===== config.mk =====
export PLATFORM = ihp-sg13g2
export DESIGN_NAME = ps2_tx_flat
export DESIGN_NICKNAME = d
export VERILOG_FILES = /design/src/rtl/ps2_pkg.sv /design/src/rtl/ps2_tx_if.sv /design/src/rtl/ps2_line_filter.sv /design/src/rtl/ps2_tx.sv /design/src/flat_wrapper.sv
export SDC_FILE = /design/constraint.sdc
export NUM_CORES = 1
export LEC_CHECK = 0
export ABC_AREA = 1
export BUFFER_PORTS_ARGS = -buffer_cell sg13g2_buf_2
export CORE_MARGIN = 20
export CORE_UTILIZATION = 50
export DETAILED_ROUTE_END_ITERATION = 8
export PLACE_DENSITY = 0.75
export SETUP_SLACK_MARGIN = 0.05
export SLEW_MARGIN = 20
export SYNTH_ARGS = -nofsm -noshare
export SYNTH_HDL_FRONTEND = slang
export SYNTH_SLANG_ARGS = --single-unit

===== constraint.sdc =====
create_clock -name clk -period 1.35 [get_ports clk]
set_input_delay 0.405 -clock clk [delete_from_list [all_inputs] [get_ports clk]]
set_output_delay 0.405 -clock clk [all_outputs]
set_load 0.01 [all_outputs]

===== src/rtl/ps2_pkg.sv =====
// Shared definitions for the PS/2 host transmit path.
// Contents: host-to-device FSM state type, default timing constants
// (25 MHz clock) and the keyboard command bytes used by the system.
package ps2_pkg;

  typedef enum logic [2:0] {
    ST_IDLE,
    ST_INHIBIT,
    ST_START,
    ST_BITS,
    ST_PARITY,
    ST_STOP,
    ST_ACK,
    ST_WAIT_IDLE
  } ps2_state_t;

  // 100 us clock inhibit and 15 ms frame watchdog at 25 MHz
  localparam int unsigned PS2_INHIBIT_CYC_DEF = 2500;
  localparam int unsigned PS2_TIMEOUT_CYC_DEF = 375000;

  localparam logic [7:0] PS2_CMD_SET_LEDS = 8'hED;
  localparam logic [7:0] PS2_CMD_RESET    = 8'hFF;

endpackage


===== src/rtl/ps2_tx_if.sv =====
// Command handshake between the system and the PS/2 transmitter.
//   tx_data  : byte to send              (master -> slave)
//   tx_valid : request                   (master -> slave)
//   tx_ready : transmitter idle          (slave -> master)
//   done     : frame acknowledged pulse  (slave -> master)
//   err      : no ACK / watchdog pulse   (slave -> master)
interface ps2_tx_if;
  logic [7:0] tx_data;
  logic       tx_valid;
  logic       tx_ready;
  logic       done;
  logic       err;

  modport master (output tx_data, output tx_valid,
                  input  tx_ready, input done, input err);
  modport slave  (input  tx_data, input tx_valid,
                  output tx_ready, output done, output err);
endinterface


===== src/rtl/ps2_line_filter.sv =====
// 2-FF synchronizer followed by a glitch filter for one PS/2 pad.
// The filtered level only follows the synchronized input after FILT_LEN
// consecutive samples disagree with it. Everything resets to 1 (idle line).
//   clk     : system clock
//   rst     : synchronous, active-low reset
//   i_raw   : raw pad level
//   o_filt  : synchronized, filtered level
module ps2_line_filter #(
  parameter int unsigned FILT_LEN = 4
) (
  input  logic clk,
  input  logic rst,
  input  logic i_raw,
  output logic o_filt
);

  localparam int unsigned CW = (FILT_LEN > 1) ? $clog2(FILT_LEN) : 1;

  logic          r_s1;
  logic          r_s2;
  logic          r_filt;
  logic [CW-1:0] r_cnt;

  always_ff @(posedge clk) begin
    if (!rst) begin
      r_s1   <= 1'b1;
      r_s2   <= 1'b1;
      r_filt <= 1'b1;
      r_cnt  <= '0;
    end else begin
      r_s1 <= i_raw;
      r_s2 <= r_s1;
      if (r_s2 == r_filt) begin
        r_cnt <= '0;
      end else if (r_cnt == CW'(FILT_LEN - 1)) begin
        r_filt <= r_s2;
        r_cnt  <= '0;
      end else begin
        r_cnt <= r_cnt + 1'b1;
      end
    end
  end

  assign o_filt = r_filt;

endmodule


===== src/rtl/ps2_tx.sv =====
// PS/2 host-to-device command transmitter.
// Inhibits the clock, issues the request-to-send, then shifts out start,
// 8 data bits (LSB first), odd parity and stop on device-generated falling
// clock edges, and checks the device ACK. A watchdog aborts stuck frames.
//   clk                 : 25 MHz system clock
//   rst                 : synchronous, active-low reset
//   tx                  : command handshake (tx_data/tx_valid/tx_ready/done/err)
//   rx_inhibit          : high whenever a frame is in progress
//   ps2_c_in / ps2_d_in : raw pad levels
//   ps2_c_oe / ps2_d_oe : 1 pulls the open-drain line low
module ps2_tx
  import ps2_pkg::*;
#(
  parameter int unsigned INHIBIT_CYC = PS2_INHIBIT_CYC_DEF,
  parameter int unsigned TIMEOUT_CYC = PS2_TIMEOUT_CYC_DEF,
  parameter int unsigned FILT_LEN    = 4
) (
  input  logic      clk,
  input  logic      rst,
  ps2_tx_if.slave   tx,
  output logic      rx_inhibit,
  input  logic      ps2_c_in,
  input  logic      ps2_d_in,
  output logic      ps2_c_oe,
  output logic      ps2_d_oe
);

  localparam int unsigned INH_W = $clog2(INHIBIT_CYC + 1);

  ps2_state_t       r_state;
  ps2_state_t       w_state_nxt;
  logic             w_c_filt;
  logic             w_d_filt;
  logic             r_c_prev;
  logic             r_fall;
  logic [7:0]       r_data;
  logic             r_par;
  logic [2:0]       r_bitcnt;
  logic [INH_W-1:0] r_inh;
  logic [18:0]      r_wd;
  logic             r_done;
  logic             r_err;
  logic             w_done_nxt;
  logic             w_err_nxt;
  logic             w_accept;
  logic             w_active;
  logic             w_c_oe;
  logic             w_d_oe;

  ps2_line_filter #(.FILT_LEN(FILT_LEN)) u_filt_c (
    .clk    (clk),
    .rst    (rst),
    .i_raw  (ps2_c_in),
    .o_filt (w_c_filt)
  );

  ps2_line_filter #(.FILT_LEN(FILT_LEN)) u_filt_d (
    .clk    (clk),
    .rst    (rst),
    .i_raw  (ps2_d_in),
    .o_filt (w_d_filt)
  );

  // watchdog runs from START entry through WAIT_IDLE
  assign w_active = (r_state != ST_IDLE) && (r_state != ST_INHIBIT);

  always_ff @(posedge clk) begin
    if (!rst) begin
      r_state  <= ST_IDLE;
      r_c_prev <= 1'b1;
      r_fall   <= 1'b0;
      r_data   <= '0;
      r_par    <= 1'b0;
      r_bitcnt <= '0;
      r_inh    <= '0;
      r_wd     <= '0;
      r_done   <= 1'b0;
      r_err    <= 1'b0;
    end else begin
      r_state  <= w_state_nxt;
      r_c_prev <= w_c_filt;
      // registered so the edge acts one cycle after detection
      r_fall   <= r_c_prev & ~w_c_filt;
      r_done   <= w_done_nxt;
      r_err    <= w_err_nxt;
      if (w_accept) begin
        r_data   <= tx.tx_data;
        r_par    <= ~^tx.tx_data;
        r_bitcnt <= '0;
      end else if ((r_state == ST_BITS) && r_fall && (r_bitcnt != 3'd7)) begin
        r_bitcnt <= r_bitcnt + 3'd1;
      end
      r_inh <= (r_state == ST_INHIBIT) ? r_inh + INH_W'(1) : '0;
      r_wd  <= w_active ? r_wd + 19'd1 : '0;
    end
  end

  always_comb begin
    w_state_nxt = r_state;
    w_done_nxt  = 1'b0;
    w_err_nxt   = 1'b0;
    w_accept    = 1'b0;
    w_c_oe      = 1'b0;
    w_d_oe      = 1'b0;
    case (r_state)
      ST_IDLE: begin
        if (tx.tx_valid) begin
          w_accept    = 1'b1;
          w_state_nxt = ST_INHIBIT;
        end
      end
      ST_INHIBIT: begin
        w_c_oe = 1'b1;
        if (r_inh == INH_W'(INHIBIT_CYC - 1)) begin
          w_d_oe      = 1'b1;
          w_state_nxt = ST_START;
        end
      end
      ST_START: begin
        w_d_oe = 1'b1;
        if (r_fall) w_state_nxt = ST_BITS;
      end
      ST_BITS: begin
        w_d_oe = ~r_data[r_bitcnt];
        if (r_fall && (r_bitcnt == 3'd7)) w_state_nxt = ST_PARITY;
      end
      ST_PARITY: begin
        w_d_oe = ~r_par;
        if (r_fall) w_state_nxt = ST_STOP;
      end
      ST_STOP: begin
        if (r_fall) w_state_nxt = ST_ACK;
      end
      // ACK judges the filtered data level latched just after edge 11
      ST_ACK: begin
        if (w_d_filt) begin
          w_err_nxt   = 1'b1;
          w_state_nxt = ST_IDLE;
        end else begin
          w_state_nxt = ST_WAIT_IDLE;
        end
      end
      ST_WAIT_IDLE: begin
        if (w_c_filt && w_d_filt) begin
          w_done_nxt  = 1'b1;
          w_state_nxt = ST_IDLE;
        end
      end
      default: w_state_nxt = ST_IDLE;
    endcase
    // watchdog overrides everything, so done and err stay exclusive
    if (w_active && (r_wd == 19'(TIMEOUT_CYC - 1))) begin
      w_state_nxt = ST_IDLE;
      w_done_nxt  = 1'b0;
      w_err_nxt   = 1'b1;
    end
  end

  assign tx.tx_ready = (r_state == ST_IDLE);
  assign tx.done     = r_done;
  assign tx.err      = r_err;
  assign rx_inhibit  = (r_state != ST_IDLE);
  assign ps2_c_oe    = w_c_oe;
  assign ps2_d_oe    = w_d_oe;

endmodule

===== src/flat_wrapper.sv =====
// flat-port wrapper written by rule: the top's interface ports become plain ports
module ps2_tx_flat import ps2_pkg::*;
#(
  parameter int unsigned INHIBIT_CYC = PS2_INHIBIT_CYC_DEF,
  parameter int unsigned TIMEOUT_CYC = PS2_TIMEOUT_CYC_DEF,
  parameter int unsigned FILT_LEN    = 4
)
  (clk, rst, rx_inhibit, ps2_c_in, ps2_d_in, ps2_c_oe, ps2_d_oe, tx_tx_data, tx_tx_valid, tx_tx_ready, tx_done, tx_err);
  ps2_tx_if tx_i ();
  input  logic clk;
  input  logic rst;
  output logic rx_inhibit;
  input  logic ps2_c_in;
  input  logic ps2_d_in;
  output logic ps2_c_oe;
  output logic ps2_d_oe;
  input wire logic [$bits(tx_i.tx_data)-1:0] tx_tx_data;
  input wire logic [$bits(tx_i.tx_valid)-1:0] tx_tx_valid;
  output wire logic [$bits(tx_i.tx_ready)-1:0] tx_tx_ready;
  output wire logic [$bits(tx_i.done)-1:0] tx_done;
  output wire logic [$bits(tx_i.err)-1:0] tx_err;
  assign tx_i.tx_data = tx_tx_data;
  assign tx_i.tx_valid = tx_tx_valid;
  assign tx_tx_ready = tx_i.tx_ready;
  assign tx_done = tx_i.done;
  assign tx_err = tx_i.err;
  ps2_tx #(.INHIBIT_CYC(INHIBIT_CYC), .TIMEOUT_CYC(TIMEOUT_CYC), .FILT_LEN(FILT_LEN)) u_core (.clk(clk), .rst(rst), .tx(tx_i), .rx_inhibit(rx_inhibit), .ps2_c_in(ps2_c_in), .ps2_d_in(ps2_d_in), .ps2_c_oe(ps2_c_oe), .ps2_d_oe(ps2_d_oe));
endmodule

===== ihp-sg13g2_excerpts/config.mk =====
# Some lines of ihp-sg13g2/config.mk
# The design's config.mk overrides what is set with ?=.
export DONT_USE_CELLS += \
sg13g2_lgcp_1 \
sg13g2_sighold \
sg13g2_slgcp_1 \
sg13g2_dfrbp_2
export CORE_MARGIN ?= 17.5
export PLACE_DENSITY ?= 0.65
export MIN_ROUTING_LAYER    ?= Metal2
export MAX_ROUTING_LAYER    ?= Metal5

===== ihp-sg13g2_excerpts/tech.lef =====
# Some lines of ihp-sg13g2/lef/sg13g2_tech.lef
LAYER Metal2
  TYPE ROUTING ;
  DIRECTION VERTICAL ;
  PITCH 0.48 ;
  WIDTH 0.20 ;
END Metal2
LAYER Metal3
  TYPE ROUTING ;
  DIRECTION HORIZONTAL ;
  PITCH 0.42 ;
  WIDTH 0.20 ;
END Metal3
LAYER Metal4
  TYPE ROUTING ;
  DIRECTION VERTICAL ;
  PITCH 0.48 ;
  WIDTH 0.20 ;
END Metal4
LAYER Metal5
  TYPE ROUTING ;
  DIRECTION HORIZONTAL ;
  PITCH 0.42 ;
  WIDTH 0.20 ;
END Metal5
# Some lines of ihp-sg13g2/lef/sg13g2_stdcell.lef
SITE CoreSite
  CLASS CORE ;
  SIZE 0.48 BY 3.78 ;
END CoreSite

===== ihp-sg13g2_excerpts/setRC.tcl =====
# Some lines of ihp-sg13g2/setRC.tcl
# kohm/um and pF/um, for estimates until the routed wires are extracted.
set_layer_rc -layer Metal2 -resistance 2.53519E-03 -capacitance 1.69121E-04
set_layer_rc -layer Metal3 -resistance 1.54329E-03 -capacitance 1.82832E-04
set_layer_rc -layer Metal4 -resistance 6.31424E-04 -capacitance 1.66454E-04
set_layer_rc -layer Metal5 -resistance 6.84051E-04 -capacitance 8.57431E-05
set_wire_rc -signal -resistance 2.07259E-03 -capacitance 1.73072E-04
set_wire_rc -clock -resistance 2.48603E-03 -capacitance 1.44812E-04

===== ihp-sg13g2_excerpts/cells.lib =====
/* An excerpt, not the whole library; the values are those that the flow read. It holds, for a
   selection of cell families, the type with the most instances after synthesis of the first run.
   Some cells of the worst setup path after layout of the first run are included. Delay tables are
   given for some arcs of that path. Everything else is left out. */
/* ihp-sg13g2/lib/sg13g2_stdcell_typ_1p20V_25C.lib */
library (sg13g2_stdcell_typ_1p20V_25C) {
  delay_model : table_lookup;
  capacitive_load_unit (1,pf);
  leakage_power_unit : "1pW";
  time_unit : "1ns";
  voltage_unit : "1V";
  input_threshold_pct_fall : 50;
  input_threshold_pct_rise : 50;
  nom_temperature : 25;
  nom_voltage : 1.2;
  output_threshold_pct_fall : 50;
  output_threshold_pct_rise : 50;
  slew_lower_threshold_pct_fall : 20;
  slew_lower_threshold_pct_rise : 20;
  slew_upper_threshold_pct_fall : 80;
  slew_upper_threshold_pct_rise : 80;
  operating_conditions (sg13g2_stdcell_typ_1p20V_25C) {
    process : 1;
    temperature : 25;
    voltage : 1.2;
  }
  lu_table_template (TIMING_DELAY_7x7ds1) {
    variable_1 : input_net_transition;
    variable_2 : total_output_net_capacitance;
  }
  cell (sg13g2_buf_2) {
    area : 9.072;
    pin (X) {
      direction : "output";
      function : "A";
      timing () {
        related_pin : "A";
        timing_sense : positive_unate;
        timing_type : combinational;
        cell_rise (TIMING_DELAY_7x7ds1) {
          index_1 ("0.0186, 0.0966, 0.174, 0.3294, 0.6408, 1.263, 2.5074");
          index_2 ("0.001, 0.0468, 0.078, 0.1296, 0.216, 0.36, 0.6");
          values ( \
            "0.0560683, 0.126202, 0.169967, 0.241918, 0.362315, 0.562233, 0.895548", \
            "0.0935084, 0.164723, 0.20844, 0.280341, 0.400506, 0.601202, 0.934418", \
            "0.117733, 0.190429, 0.234213, 0.306203, 0.42641, 0.626761, 0.960431", \
            "0.152792, 0.229717, 0.272788, 0.344359, 0.46425, 0.664215, 0.997503", \
            "0.200937, 0.287749, 0.330368, 0.401223, 0.520785, 0.719891, 1.05289", \
            "0.26609, 0.368462, 0.411913, 0.48229, 0.601108, 0.800279, 1.13212", \
            "0.354724, 0.48041, 0.528316, 0.600564, 0.719995, 0.917843, 1.24889" \
          );
        }
      }
    }
    pin (A) {
      direction : "input";
      capacitance : 0.00261926;
    }
  }
  cell (sg13g2_dfrbpq_1) {
    area : 48.9888;
    cell_leakage_power : 510.516;
    pin (Q) {
      direction : "output";
      function : "IQ";
    }
    pin (CLK) {
      direction : "input";
      capacitance : 0.00276968;
    }
    pin (D) {
      direction : "input";
      capacitance : 0.00141962;
    }
    pin (RESET_B) {
      direction : "input";
      capacitance : 0.00508666;
    }
    ff (IQ,IQN) {
      clear : "RESET_B'";
      clocked_on : "CLK";
      next_state : "D";
    }
  }
  cell (sg13g2_inv_1) {
    area : 5.4432;
    cell_leakage_power : 63.0032;
    pin (Y) {
      direction : "output";
      function : "!(A)";
    }
    pin (A) {
      direction : "input";
      capacitance : 0.00286745;
    }
  }
  cell (sg13g2_nand2_1) {
    area : 7.2576;
    pin (Y) {
      direction : "output";
      function : "!(A*B)";
      timing () {
        related_pin : "A";
        timing_sense : negative_unate;
        timing_type : combinational;
        cell_rise (TIMING_DELAY_7x7ds1) {
          index_1 ("0.0186, 0.0966, 0.174, 0.3294, 0.6408, 1.263, 2.5074");
          index_2 ("0.001, 0.0234, 0.039, 0.0648, 0.108, 0.18, 0.3");
          values ( \
            "0.022718, 0.0868603, 0.130096, 0.20142, 0.320847, 0.520133, 0.85146", \
            "0.0437056, 0.129513, 0.174291, 0.246105, 0.365471, 0.565524, 0.89649", \
            "0.0541793, 0.163308, 0.213434, 0.287968, 0.407899, 0.606988, 0.938816", \
            "0.0673349, 0.215685, 0.278617, 0.36541, 0.493274, 0.695091, 1.0268", \
            "0.0822709, 0.29173, 0.37664, 0.49014, 0.644312, 0.865312, 1.20561", \
            "0.0964593, 0.388683, 0.511224, 0.665425, 0.871485, 1.1448, 1.53076", \
            "0.10454, 0.507495, 0.681373, 0.905076, 1.19194, 1.56387, 2.05647" \
          );
        }
      }
    }
    pin (A) {
      direction : "input";
      capacitance : 0.00288593;
    }
    pin (B) {
      direction : "input";
      capacitance : 0.00297812;
    }
  }
  cell (sg13g2_nor2_1) {
    area : 7.2576;
    cell_leakage_power : 82.9235;
    pin (Y) {
      direction : "output";
      function : "!(A+B)";
    }
    pin (A) {
      direction : "input";
      capacitance : 0.00304068;
    }
    pin (B) {
      direction : "input";
      capacitance : 0.00291906;
    }
  }
}

# Word level (Yosys, flattened, before mapping)
# Cells that the tools add are included.
[word_totals]
register_bits = 60
latch_bits = 0
mem_bits_rw = 0
rom_bits = 0
input_bits = 13
output_inout_bits = 6
elab_cells = 94
memories = 0
[classes]
addsub = 5
mul = 0
div_mod_pow = 0
magnitude_cmp = 1
n_eq_ne = 23
shift = 0
muxes = 20
bitwise_logic = 8
reduce_logical = 19
[op_table]
columns = ["cell", "count"]
rows = [
  ["$mux 3", 8],
  ["$pmux 3 s8", 1],
  ["$add 19x1->19 const B", 1],
  ["$eq 19x19->1 const B", 1],
  ["$eq 3x3->1 const B", 5],
  ["$add 12x1->12 const B", 1],
  ["$eq 12x12->1 const B", 1],
  ["$mux 1", 9],
  ["$reduce_or 3->1", 3],
  ["$ne 2x1->1 const B", 4],
  ["$reduce_and 2->1", 4],
  ["$reduce_xnor 8->1", 1],
  ["$not 1->1", 7],
  ["$reduce_and 7->1", 1],
  ["$eq 3x2->1 const B", 2],
  ["$logic_and 1x1->1", 6],
  ["$ne 2x2->1 const B", 3],
  ["$add 2x1->2 const B", 2],
  ["$eq 2x2->1 const B", 2],
  ["$lt 3x4->1 const B", 1],
  ["$pmux 1 s4", 1],
  ["$reduce_or 2->1", 2],
  ["$add 3x1->3 const B", 1],
  ["$bmux 1 s3", 1],
  ["7 further kinds", 8],
]

# Logic depth before layout (Yosys ltp)
# Gate-level depths: netlist of the first run.
[depth]
ltp_word = 4
ltp_mapped = 16
depth_no_buf = 16

# Modules after synthesis
# A second synthesis of the first run with hierarchy kept.
[hier_totals]
cells_unflattened = 328
area_unflattened_um2 = 5163.7
[by_module_without_submodules]
columns = ["module", "n_inst", "cells_per_inst", "area_each_um2"]
rows = [
  ["ps2_tx", 1, 294, 4448.9],
  ["ps2_line_filter", 2, 17, 357.4],
]

# Least setup slack after synthesis of the first run
# OpenSTA, ideal clock, no wires.
[synth_path]
path_kind = "register -> register"
startpoint = "reg u_core.r_wd[0]"
endpoint = "reg u_core.r_wd[17]"
setup_ps = 124
arrival_ps = 1210
path_slack_ps = 16
stages_incl_launch_ff = 11
path_buffers = 0
path_cell_list = "dfrbpq_1 -> nand2_2 -> nor3_2 -> nand4_1 -> nor4_2 -> nand2_2 -> nor3_2 -> nand2_2 -> nor2_2 -> xnor2_1 -> nor2_1"
[synth_via]
elab_chain_cells = 1
[synth_lines]
columns = ["item", "line_no", "source"]
rows = [
  ["start, declared", "ps2_tx.sv:40", "logic [18:0] r_wd;"],
  ["start signal, assigned", "ps2_tx.sv:94", "r_wd <= w_active ? r_wd + 19'd1 : '0;"],
  ["$add 19x1->19", "ps2_tx.sv:94", ""],
]
# No other way between the ends.
# A chain may end at the register's enable or synchronous reset.

# Worst setup path after layout of the first run
[layout_path]
startpoint = "reg u_core.r_inh[5]"
endpoint = "out ps2_d_oe"
[layout_via]
elab_chain_cells = 3
[layout_lines]
columns = ["item", "line_no", "source"]
rows = [
  ["start, declared", "ps2_tx.sv:39", "logic [INH_W-1:0] r_inh;"],
  ["start signal, assigned", "ps2_tx.sv:93", "r_inh <= (r_state == ST_INHIBIT) ? r_inh + INH_W'(1) : '0;"],
  ["$eq 12x12->1", "ps2_tx.sv:114", "if (r_inh == INH_W'(INHIBIT_CYC - 1)) begin"],
  ["$mux 1", "ps2_tx.sv:114", ""],
  ["$pmux 1 s4", "ps2_tx.sv:105", "case (r_state)"],
  ["end, declared", "flat_wrapper.sv:16", "output logic ps2_d_oe;"],
]
# No other way between the ends.

# The excerpt's cells in the synthesized netlist of the first run
[synth_cell_usage]
columns = ["cell_type", "count", "area_um2"]
rows = [
  ["dfrbpq_1", 60, 2939.3],
  ["inv_1", 58, 315.7],
  ["nor2_1", 55, 399.2],
  ["nand2_1", 37, 268.5],
  ["types not in the excerpt (18)", 127, 1277.3],
  ["all cells", 337, 5200.0],
]

# Cell delays on the worst setup path of the routed design of the first run
# Extracted parasitics: loads include the wires, and delays are computed at the effective capacitance, not at the whole load.
[layout_launch]
path_kind = "register -> output"
launch_clk_at_ns = 0.3270
[layout_arcs]
columns = ["cell_type", "arc", "edge_in_out", "input_wire_delay_ns", "input_transition_ns", "fanout", "load_pF", "arc_delay_ns", "out_arrival_ns"]
rows = [
  ["dfrbpq_1", "CLK->Q", "rise->fall", 0.0000, 0.0292, 2, 0.0078, 0.1760, 0.5030],
  ["inv_1", "A->Y", "fall->rise", 0.0000, 0.0329, 2, 0.0111, 0.0550, 0.5581],
  ["nand4_1", "A->Y", "rise->fall", 0.0001, 0.0537, 1, 0.0070, 0.1178, 0.6760],
  ["nor3_1", "C->Y", "fall->rise", 0.0001, 0.1132, 1, 0.0037, 0.1082, 0.7843],
  ["nand4_1", "A->Y", "rise->fall", 0.0000, 0.0973, 2, 0.0095, 0.1541, 0.9384],
  ["nor2_1", "B->Y", "fall->rise", 0.0001, 0.1419, 1, 0.0052, 0.0952, 1.0337],
  ["a21oi_1", "B1->Y", "rise->fall", 0.0000, 0.0798, 1, 0.0050, 0.0520, 1.0858],
  ["nand2_1", "A->Y", "fall->rise", 0.0000, 0.0612, 1, 0.0044, 0.0457, 1.1316],
  ["buf_2", "A->X", "rise->rise", 0.0000, 0.0356, 1, 0.0126, 0.0820, 1.2136],
]
[layout_path_end]
arrival_ns = 1.2138
required_time_ns = 0.9450
path_slack_ns = -0.2688

==> results.toml, run 1 <==
[clocking]
htreeDepth = 4
cts_root_buf = "buf_4"
tritoncts = "built"
cts_made_buffers = 17
hold_buffers = 0
clockBufferDepth = 2
cts.sinks = 60
path_clk_slew_ns = 0.03
clk-insertion-delay-late_ns = 0.33

[sta]
fin_ws_ns = -0.2688
maxSlewHeadroom = 0.9234
hold_viol_final = 0
rsz0062_at_grt = "true"
slew_viol_final = 0
tns_ns = -0.3768
timing.final.crit_share = 1.199
drv_fanout = 1
clock.fmax_mhz = 617.7
worst_slew_pin_slew_ns = 0.1920
setup_viol = 7
period_needed_ns = 1.619
skew_ns = 0.003299

[final_layout]
area_growth_pct = 27.15
nets = 482
drive_gt1_frac = 0.1677
num_antenna_cells = 0
nFillCells = 511

[route]
drt_iter0_markers = 129
wirelength_mm = 8.026
drt-vias-per-instance = 4.953
drtAntennaViolNets = 0
vias = 2333
dr.pass1.iters = 4
routedWlPerCell_microns = 17.04
remaining_drc_errors = 0

[floorplan]
ios = 19
coreArea_sq_um = 10000
dieArea_sq_um = 20160
initial_utilization = 0.5200
rows = 26
die_x_microns = 142.0
die_h_microns = 142.0
tap_cells = 0

[pwr]
leakage_uw = 0.2438
power_frac_seq = 0.562
p_clk_frac = 0.299
ir_drop_mv = 8.338
combPwrFrac = 0.139
p_per_area_nw_per_um2 = 707.0
power.switching_uw = 918.8
p_int_uw = 3756
p_sw_frac = 0.1966
power_uw = 4675

[setup_path]
crit_fanout = 2
critPathRequiredTime_ns = 0.95
timing.rr.start = "u_core.r_inh[0]$_SDFF_PN0_"
start_kind = "register"
r2r-end = "u_core.r_inh[11]$_SDFF_PN0_"
r2r_slack_ns = -0.03
crit_arrival_ns = 1.21
setup.worst_path.end_class = "primary output"
worstSetupPathType = "register to primary output"
reg2regPathDepth = 16
crit_start = "u_core.r_inh[5]$_SDFF_PN0_"

[worst_hold_path]
whs_endpoint = "u_core.u_filt_c.r_s1$_SDFF_PN1_"
hp-class = "input port to register"
whs_path_depth = 2
hold_start = "ps2_c_in"

[placed_design]
portBuffers = 18
gp_congestion = 0.4644
hpwlAfterDp_mm = 5.802

[global_routing]
grt_use_total = 0.05768
first_global_vias = 2309
grt_pass1_wl_mm = 12.62
antenna_found_initial = 0
grt_overflow = 0
grt_max_degree = 17

[logic_synthesis]
synth_largest_area_cell = "dfrbpq_1"
synth.area.top_cells = "dfrbpq_1, nor2_1, inv_1"
yosysTopAreaCellShare = 0.5653
ys_seq_area_frac = 0.5653
syn_area_sq_um = 5200
synthTopCellsByCount = "dfrbpq_1, inv_1, nor2_1"
synth_cell_types = 22
yosysWarnings = 1
avgSynthCellArea_sq_um = 15.43
ys.flop_type = "dfrbpq_1"
syn_inst = 337
synth_most_common_cell = "dfrbpq_1"
synth_seq_cells = 60

[run_status]
status = "finished with violations"
violations = "fanout limit, setup timing"

[job]
max-cap-violations = 0
registers in the layout, indices dropped and copies added, names as in the netlist:
name and flops:
u_core.tx.done 1, u_core.r_state 3, u_core.r_c_prev 1, u_core.u_filt_c.r_s2 1
u_core.r_inh 12, u_core.u_filt_d.r_cnt 2, u_core.u_filt_d.r_s1 1, u_core.u_filt_d.r_s2 1
u_core.r_par 1, u_core.u_filt_d.o_filt 1, u_core.u_filt_c.r_cnt 2, u_core.r_wd 19
u_core.r_data 8, u_core.r_bitcnt 3, u_core.tx.err 1, u_core.u_filt_c.r_s1 1
u_core.r_fall 1, u_core.u_filt_c.o_filt 1
power groups by stage:
| stage | combinational, uW | clock, uW | sequential (uW) |
|---|---|---|---|
| after floorplan | 308 | 0 | 2620 |
| after global placement | 464 | 0 | 2630 |
| after detailed placement | 477 | 0 | 2640 |
| after CTS | 555 | 1430 | 2620 |
| after global routing | 720 | 1510 | 2630 |
| final | 649 | 1400 | 2630 |
layout make-up:
type | count | area, sq um | area share
Inverter | 58 | 328.4 | 0.04967
Tie cell | 60 | 435.5 | 0.06586
Sequential cell | 60 | 2957 | 0.4473
Multi-Input combinational cell | 213 | 1956 | 0.2958
Clock buffer | 17 | 391.9 | 0.05928
Clock inverter | 4 | 21.77 | 0.003293
Timing Repair Buffer | 59 | 520.7 | 0.07876
per-layer routing:
metal / track usage / share of wire / vias up / wire, microns
Metal1: - / - / 1340 / -
Metal2: 0.1508 / 0.57 / 960 / 4603
Metal3: 0.08766 / 0.40 / 33 / 3224
Metal4: 0 / 0.025 / 0 / 197
Metal5: 0 / 0 / - / 0
placed cells by master (no fill, tap or decap), drive strengths merged:
cell,instances
a21oi,21
a221oi,2
a22oi,1
buf,76
dfrbpq,60
inv,62
nand2,40
nand2b,6
nand3,10
nand4,7
nor2,57
nor2b,5
nor3,35
nor4,4
o21ai,15
tiehi,60
xnor2,7
xor2,3
worst max-delay path, cell delays in order (launching register included):
cell and delay (ns):
dfrbpq_1 0.18, inv_1 0.06, nand4_1 0.12, nor3_1 0.11, nand4_1 0.15, nor2_1 0.10, a21oi_1 0.05, nand2_1 0.05
buf_2 0.08
how the worst max path moves through the flow:
stage                                  end  depth (start not counted)
2_1_floorplan   u_core.r_wd[17]$_SDFF_PN0_                         10
5_1_grt                           ps2_d_oe                          8
4_1_cts                           ps2_d_oe                          8
6_report                          ps2_d_oe                          8
3_3_place_gp   u_core.r_inh[11]$_SDFF_PN0_                         16
3_5_place_dp   u_core.r_inh[11]$_SDFF_PN0_                         16
logic make-up after synthesis:
family          share of synthesized area
compound gates                    0.07047
other cells                      0.001396
buf+inv                           0.06769
simple gates                       0.2673
xor+xnor                          0.02791
flops                              0.5653
timing repair:
| action | 4_1_cts | 5_1_grt |
|---|---|---|
| setup endpoints to repair | 9 | 15 |
| cloned | 0 | 0 |
| gates resized for setup | 14 | 21 |
| setup buffers | 9 | 19 |
| hold endpoints to repair | 0 | 0 |
| pin swaps | 4 | 16 |
stage by stage:
step	setup WS (ns)	instance area (sq um)	hold WS [ns]	utilization	cells
finish	-0.2688	6612	0.2286	0.6611	471
global route	-0.3873	6612	0.1990	0.6611	471
CTS	-0.2853	6412	0.2142	0.6411	456
detailed placement	0.003062	5888	0.2516	0.5887	426
global placement	0.05213	5888	0.2484	0.5887	426
floorplan	0.01621	5628	0.2440	-	396
Power figures use the tool's default switching activity.
==> inputs of run 2 (changes only) <==
- SYNTH_HIERARCHICAL: unset -> 1
==> run 2 against run 1 <==
Compared with the run above: the flow still finishes with violations (fanout limit, setup timing); setup slack better by 0.071 ns; final cell count fell by 1.3%; flip-flop and latch count did not move; power rose by 1.3%; via count rose by 4.1%; clock skew grew 0.00080 ns; sequential share of layout area is 0.36 points lower; combinational power rose by 0.9%; clock power about the same; non-clock buffer count is 4 higher; global-route usage grew 0.34 points.
==> results.toml, run 2 <==
[run_status]
status = "finished with violations"
violations = "fanout limit, setup timing"

[global_routing]
grt_use_total = 0.06103
grt_pass1_wl_mm = 13.60
grt_max_degree = 17
grt_overflow = 0
first_global_vias = 2442
antenna_found_initial = 0

[placed_design]
gp_congestion = 0.4729
hpwlAfterDp_mm = 5.880
place_area_sq_um = 5882
portBuffers = 18

[sta]
period_needed_ns = 1.548
timing.final.crit_share = 1.147
slew_viol_final = 0
setup_viol = 1
hold_viol_final = 0
clock.fmax_mhz = 646.0
fin_ws_ns = -0.1979
hold_ws_ns = 0.2350
maxSlewHeadroom = 0.9185
rsz0062_at_grt = "true"
drv_fanout = 1
skew_ns = 0.004095
worst_slew_pin_slew_ns = 0.2043

[route]
dr.pass1.iters = 4
drt_iter0_markers = 118
remaining_drc_errors = 0
vias = 2428
drtAntennaViolNets = 0
routedWlPerCell_microns = 18.03
wirelength_mm = 8.384
drt-vias-per-instance = 5.222

[final_layout]
layout_commonest_cell = "tiehi"
reg_top3 = "u_core/r_wd x19, u_core/r_inh x12, u_core/r_data x8"
num_antenna_cells = 0
final_cell_mix = "tiehi, dfrbpq_1, nor2_1"
largest_reg_flops = 19
postLayoutCellArea_sq_um = 6673
drive_gt1_frac = 0.2366
top_register = "u_core/r_wd"
finalCoreUtilization = 0.6704
area_growth_pct = 29.23
nets = 476

[setup_path]
critPathRequiredTime_ns = 0.95
start_kind = "register"
setup.worst_path.end_class = "primary output"
crit_fanout = 3
crit_arrival_ns = 1.14
worstSetupPathType = "register to primary output"

[clocking]
cts_made_buffers = 17
tritoncts = "built"
hold_buffers = 0
cts_root_buf = "buf_4"
htreeDepth = 4
path_clk_slew_ns = 0.03
cts.sinks = 60
clk-insertion-delay-late_ns = 0.33
clockBufferDepth = 2

[pwr]
leakage_uw = 0.2390
p_per_area_nw_per_um2 = 709.3
ir_drop_mv = 6.146
power_uw = 4733

[logic_synthesis]
synth_cell_types = 25
ys_seq_area_frac = 0.5692
synth_xor_area_frac = 0.02530
syn_inst = 328
yosysWarnings = 6
ys.flop_type = "dfrbpq_1"
synth_largest_area_cell = "dfrbpq_1"
avgSynthCellArea_sq_um = 15.74
synthTopCellsByCount = "dfrbpq_1, nor2_1, inv_1"
synth_compound_area_frac = 0.05656
synthMuxAreaShare = 0
syn_area_sq_um = 5164
synth_most_common_cell = "dfrbpq_1"
synth.area.top_cells = "dfrbpq_1, nor2_1, nor3_1"
synth_comb_area_leader = "simple AND/OR/NAND/NOR gates"
synth_seq_cells = 60
yosysTopAreaCellShare = 0.5692
synthSimpleGateAreaFrac = 0.2902

[floorplan]
rows = 26
die_h_microns = 141.6
coreArea_sq_um = 9954
dieArea_sq_um = 20060
tap_cells = 0
initial_utilization = 0.5188
ios = 19
die_x_microns = 141.6

[worst_hold_path]
hp-class = "input port to register"

[job]
max-cap-violations = 0
## run 2: worst paths after layout
check / startpoint / end / slack (ns) / cells past startpoint
setup / recovery: u_core/r_inh[3]$_SDFF_PN0_ / ps2_d_oe / -0.20 / 7
hold / removal: ps2_c_in / u_core/u_filt_c/r_s1$_SDFF_PN1_ / 0.23 / 2
setup reg to reg: u_core/r_wd[2]$_SDFF_PN0_ / u_core/r_wd[18]$_SDFF_PN0_ / 0.01 / 10
hold reg to reg: u_core/r_c_prev$_SDFF_PN1_ / u_core/r_fall$_SDFF_PN0_ / 0.26 / 1
## run 2: stage by stage
stage,cells,worst slack [ns],TNS [ns]
global placement,420,0.03936,0
floorplan,385,0.03546,0
CTS,457,-0.2135,-0.5116
finish,465,-0.1979,-0.1979
detailed placement,420,-0.05446,-0.09924
global route,465,-0.3222,-0.7092
## run 2: cell families (layout without fill, tap and decap cells)
group,Yosys count,after routing
and+or+nand+nor,174,174
AOI/OAI and AO/OA,32,32
buffers and inverters,50,130
DFF,60,60
xor gates and xnor gates,9,9
other,3,60
## run 2: report_power, final
group	internal, uW	switching [uW]
registers	2600	78.9
clock network	899	505
logic	258	397
## run 2: cell type report
class / instances / area, sq um
fillers: 500 / 3280
clock buffers: 17 / 391.9
multi-input cells: 215 / 2072
tie cells: 60 / 435.5
repair buffers: 63 / 515.3
flip-flops and latches: 60 / 2961
clock inverters: 4 / 21.77
inverters: 46 / 275.8
## run 2: worst max-delay path: stages, from the launching register on
cell and delay [ns]:
dfrbpq_2 0.20, nor2_2 0.06, nand3_1 0.08, nor4_2 0.10, nand4_1 0.14, nand2b_1 0.11, nand3_1 0.04, buf_2 0.09
## run 2: repair_timing
action,in CTS,in global routing
pin swaps,7,9
setup buffers,16,15
setup endpoints to repair,12,18
gates resized for setup,31,29
## run 2: metal layers
metal   routed length [microns]  global-route usage  part of all wire  up-vias
Metal3                     3370             0.09062              0.40       61
Metal2                     4666              0.1614              0.56     1042
Metal1                        -                   -                 -     1325
Metal4                      347            0.001183             0.041        0
Metal5                        0                   0                 0        -
==> inputs of run 3 (changes only) <==
- CORE_MARGIN: 20 -> 35
- CTS_BUF_LIST: unset -> sg13g2_buf_4 sg13g2_buf_8
==> run 3 against run 2 <==
Compared with the run above: setup slack worse by 0.028 ns; worst hold slack better by 0.0027 ns; power rose by 3.0%; non-clock buffer count up 6; sequential share of layout area decreased by 0.88 points; critical path type unchanged; register-to-register slack lost 0.20 ns; core utilization increased by 1.3 points; wire length up 2.3%; global-route usage fell by 2.1 points; critical path depth up 1; design area is 1.9% higher; highest routed layer unchanged; the flow still finishes with violations (fanout limit, setup timing); sequential power about the same.
==> results.toml, run 3 (synthesis results as in run 2) <==
[placed_design]
hpwlAfterDp_mm = 6.067
portBuffers = 18
dp_cells = 420
place_area_sq_um = 5875
gp_congestion = 0.4910

[clocking]
clockBufferDepth = 2
htreeDepth = 4
cts_made_buffers = 17
clk-insertion-delay-late_ns = 0.32
cts_root_buf = "buf_4"
cts.sinks = 60
path_clk_slew_ns = 0.03
hold_buffers = 0
tritoncts = "built"

[final_layout]
largest_reg_flops = 19
nets = 482
num_antenna_cells = 0
area_growth_pct = 31.69
top_register = "u_core/r_wd"
reg_top3 = "u_core/r_wd x19, u_core/r_inh x12, u_core/r_data x8"
postLayoutCellArea_sq_um = 6800
fin_cells = 482
final_cell_mix = "tiehi, inv_1, dfrbpq_1"
drive_gt1_frac = 0.2178
layout_commonest_cell = "tiehi"

[setup_path]
reg2regPathDepth = 16
critPathRequiredTime_ns = 0.95
worstSetupPathType = "register to primary output"
setup.worst_path.end_class = "primary output"
path_cells = "nand2_1 -> inv_1 -> a21oi_1 -> nand3_1 -> nand3_1 -> nand3_1 -> nand3_1 -> buf_2"
crit_fanout = 6
r2r-end = "u_core/r_state[0]$_SDFFE_PP0P_"
cpMostUsedCell = "nand3_1"
timing.rr.start = "u_core/r_inh[3]$_SDFF_PN0_"
crit_slowest_cell = "dfrbpq_1"
start_kind = "register"
r2r_slack_ns = -0.19
crit_arrival_ns = 1.17
slowest_delay_ns = 0.23

[sta]
clock.fmax_mhz = 634.7
worst_slew_pin_slew_ns = 0.2406
maxSlewHeadroom = 0.9041
slew_viol_final = 0
hold_viol_final = 0
skew_ns = 0.003166
setup_viol = 7
fin_ws_ns = -0.2254
period_needed_ns = 1.575
timing.final.crit_share = 1.167
rsz0062_at_grt = "true"
drv_fanout = 1

[worst_hold_path]
hold_start = "ps2_c_in"
whs_path_depth = 2
hp-class = "input port to register"
whs_endpoint = "u_core/u_filt_c/r_s1$_SDFF_PN1_"

[floorplan]
ios = 19
die_x_microns = 171.6
dieArea_sq_um = 29460
rows = 26
die_h_microns = 171.6
coreArea_sq_um = 9954
initial_utilization = 0.5188
tap_cells = 0

[route]
wl_metal4_microns = 327
drt-vias-per-instance = 5.124
routedWlPerCell_microns = 17.80
routed-wl-metal3_mm = 3.527
drt_iter0_markers = 165
vias = 2470
remaining_drc_errors = 0
drtAntennaViolNets = 0
wirelength_metal2_mm = 4.724
dr.pass1.iters = 4
wirelength_mm = 8.579

[global_routing]
grt_use_total = 0.04014
grt_overflow = 0
first_global_vias = 2366
grt_max_degree = 17
grt_pass1_wl_mm = 13.44
antenna_found_initial = 0

[run_status]
violations = "fanout limit, setup timing"
status = "finished with violations"

[job]
max-cap-violations = 0

[pwr]
ir_drop_mv = 6.239
leakage_uw = 0.2300
p_per_area_nw_per_um2 = 717.3
-- run 3: cell types whose count changed in the layout (fill, tap and decap cells not counted), moves of 2 or more --
cell and change:
buf_8 +2, nand2_2 -2, dfrbpq_1 +2, nand2_1 +2, inv_1 +15, dfrbpq_2 -2
inv_2 -4, buf_1 +5
-- run 3: metrics by stage --
| step | util | setup WS [ns] | setup TNS (ns) | hold slack [ns] | power, uW |
|---|---|---|---|---|---|
| 3_3_place_gp | 0.5902 | 0.04653 | 0 | 0.2514 | 3226 |
| 6_report | 0.6832 | -0.2254 | -0.8376 | 0.2377 | 4878 |
| 3_5_place_dp | 0.5902 | -0.04526 | -0.04526 | 0.2569 | 3241 |
| 5_1_grt | 0.6832 | -0.3287 | -1.712 | 0.2033 | 5072 |
| 4_1_cts | 0.6584 | -0.2796 | -0.7289 | 0.2237 | 4793 |
| 2_1_floorplan | - | 0.03546 | 0 | 0.2451 | 3010 |
-- run 3: critical path: cells and delay by family, from the launching register on --
| family | cells | cell delay [ns] |
|---|---|---|
| buffers and inverters | 2 | 0.17 |
| AOI/OAI and AO/OA | 1 | 0.08 |
| and+or+nand+nor | 5 | 0.35 |
| DFF | 1 | 0.23 |
-- run 3: worst max path at each step --
stage                                  endpoint                            start  slack (ns)
floorplan            u_core/r_wd[18]$_SDFF_PN0_        u_core/r_wd[0]$_SDFF_PN0_        0.04
global placement    u_core/r_inh[11]$_SDFF_PN0_       u_core/r_inh[0]$_SDFF_PN0_        0.05
detailed placement  u_core/r_inh[11]$_SDFF_PN0_       u_core/r_inh[0]$_SDFF_PN0_       -0.05
CTS                                    ps2_d_oe       u_core/r_inh[4]$_SDFF_PN0_       -0.28
global route                           ps2_d_oe       u_core/r_inh[3]$_SDFF_PN0_       -0.33
finish                                 ps2_d_oe  u_core/r_bitcnt[1]$_SDFFE_PP0P_       -0.23
-- run 3: power breakdown --
part / switching, uW / total (uW) / internal (uW)
combinational: 431 / 750 / 319
clock: 538 / 1460 / 924
sequential: 71.4 / 2670 / 2590
total: 1040 / 4880 / 3840
-- run 3: per-layer routing --
| layer | up-vias | GRT usage | part of all wire |
|---|---|---|---|
| Metal1 | 1345 | - | - |
| Metal3 | 56 | 0.06118 | 0.41 |
| Metal2 | 1069 | 0.1038 | 0.55 |
| Metal4 | 0 | 0.0001523 | 0.038 |
| Metal5 | - | 0 | 0 |
-- run 3: final cells by class --
type | instances | area [sq um]
clock buffers | 17 | 391.9
repair buffers | 69 | 584.2
multi-input cells | 215 | 2081
fillers | 504 | 3153
tie cells | 60 | 435.5
clock inverters | 15 | 81.65
flip-flops and latches | 60 | 2957
inverters | 46 | 268.5
-- run 3: what timing repair did --
action	in CTS	in global routing
pin swaps	7	15
cloned	0	0
gates resized for setup	25	33
setup buffers	16	14
endpoints found under the setup margin	12	17
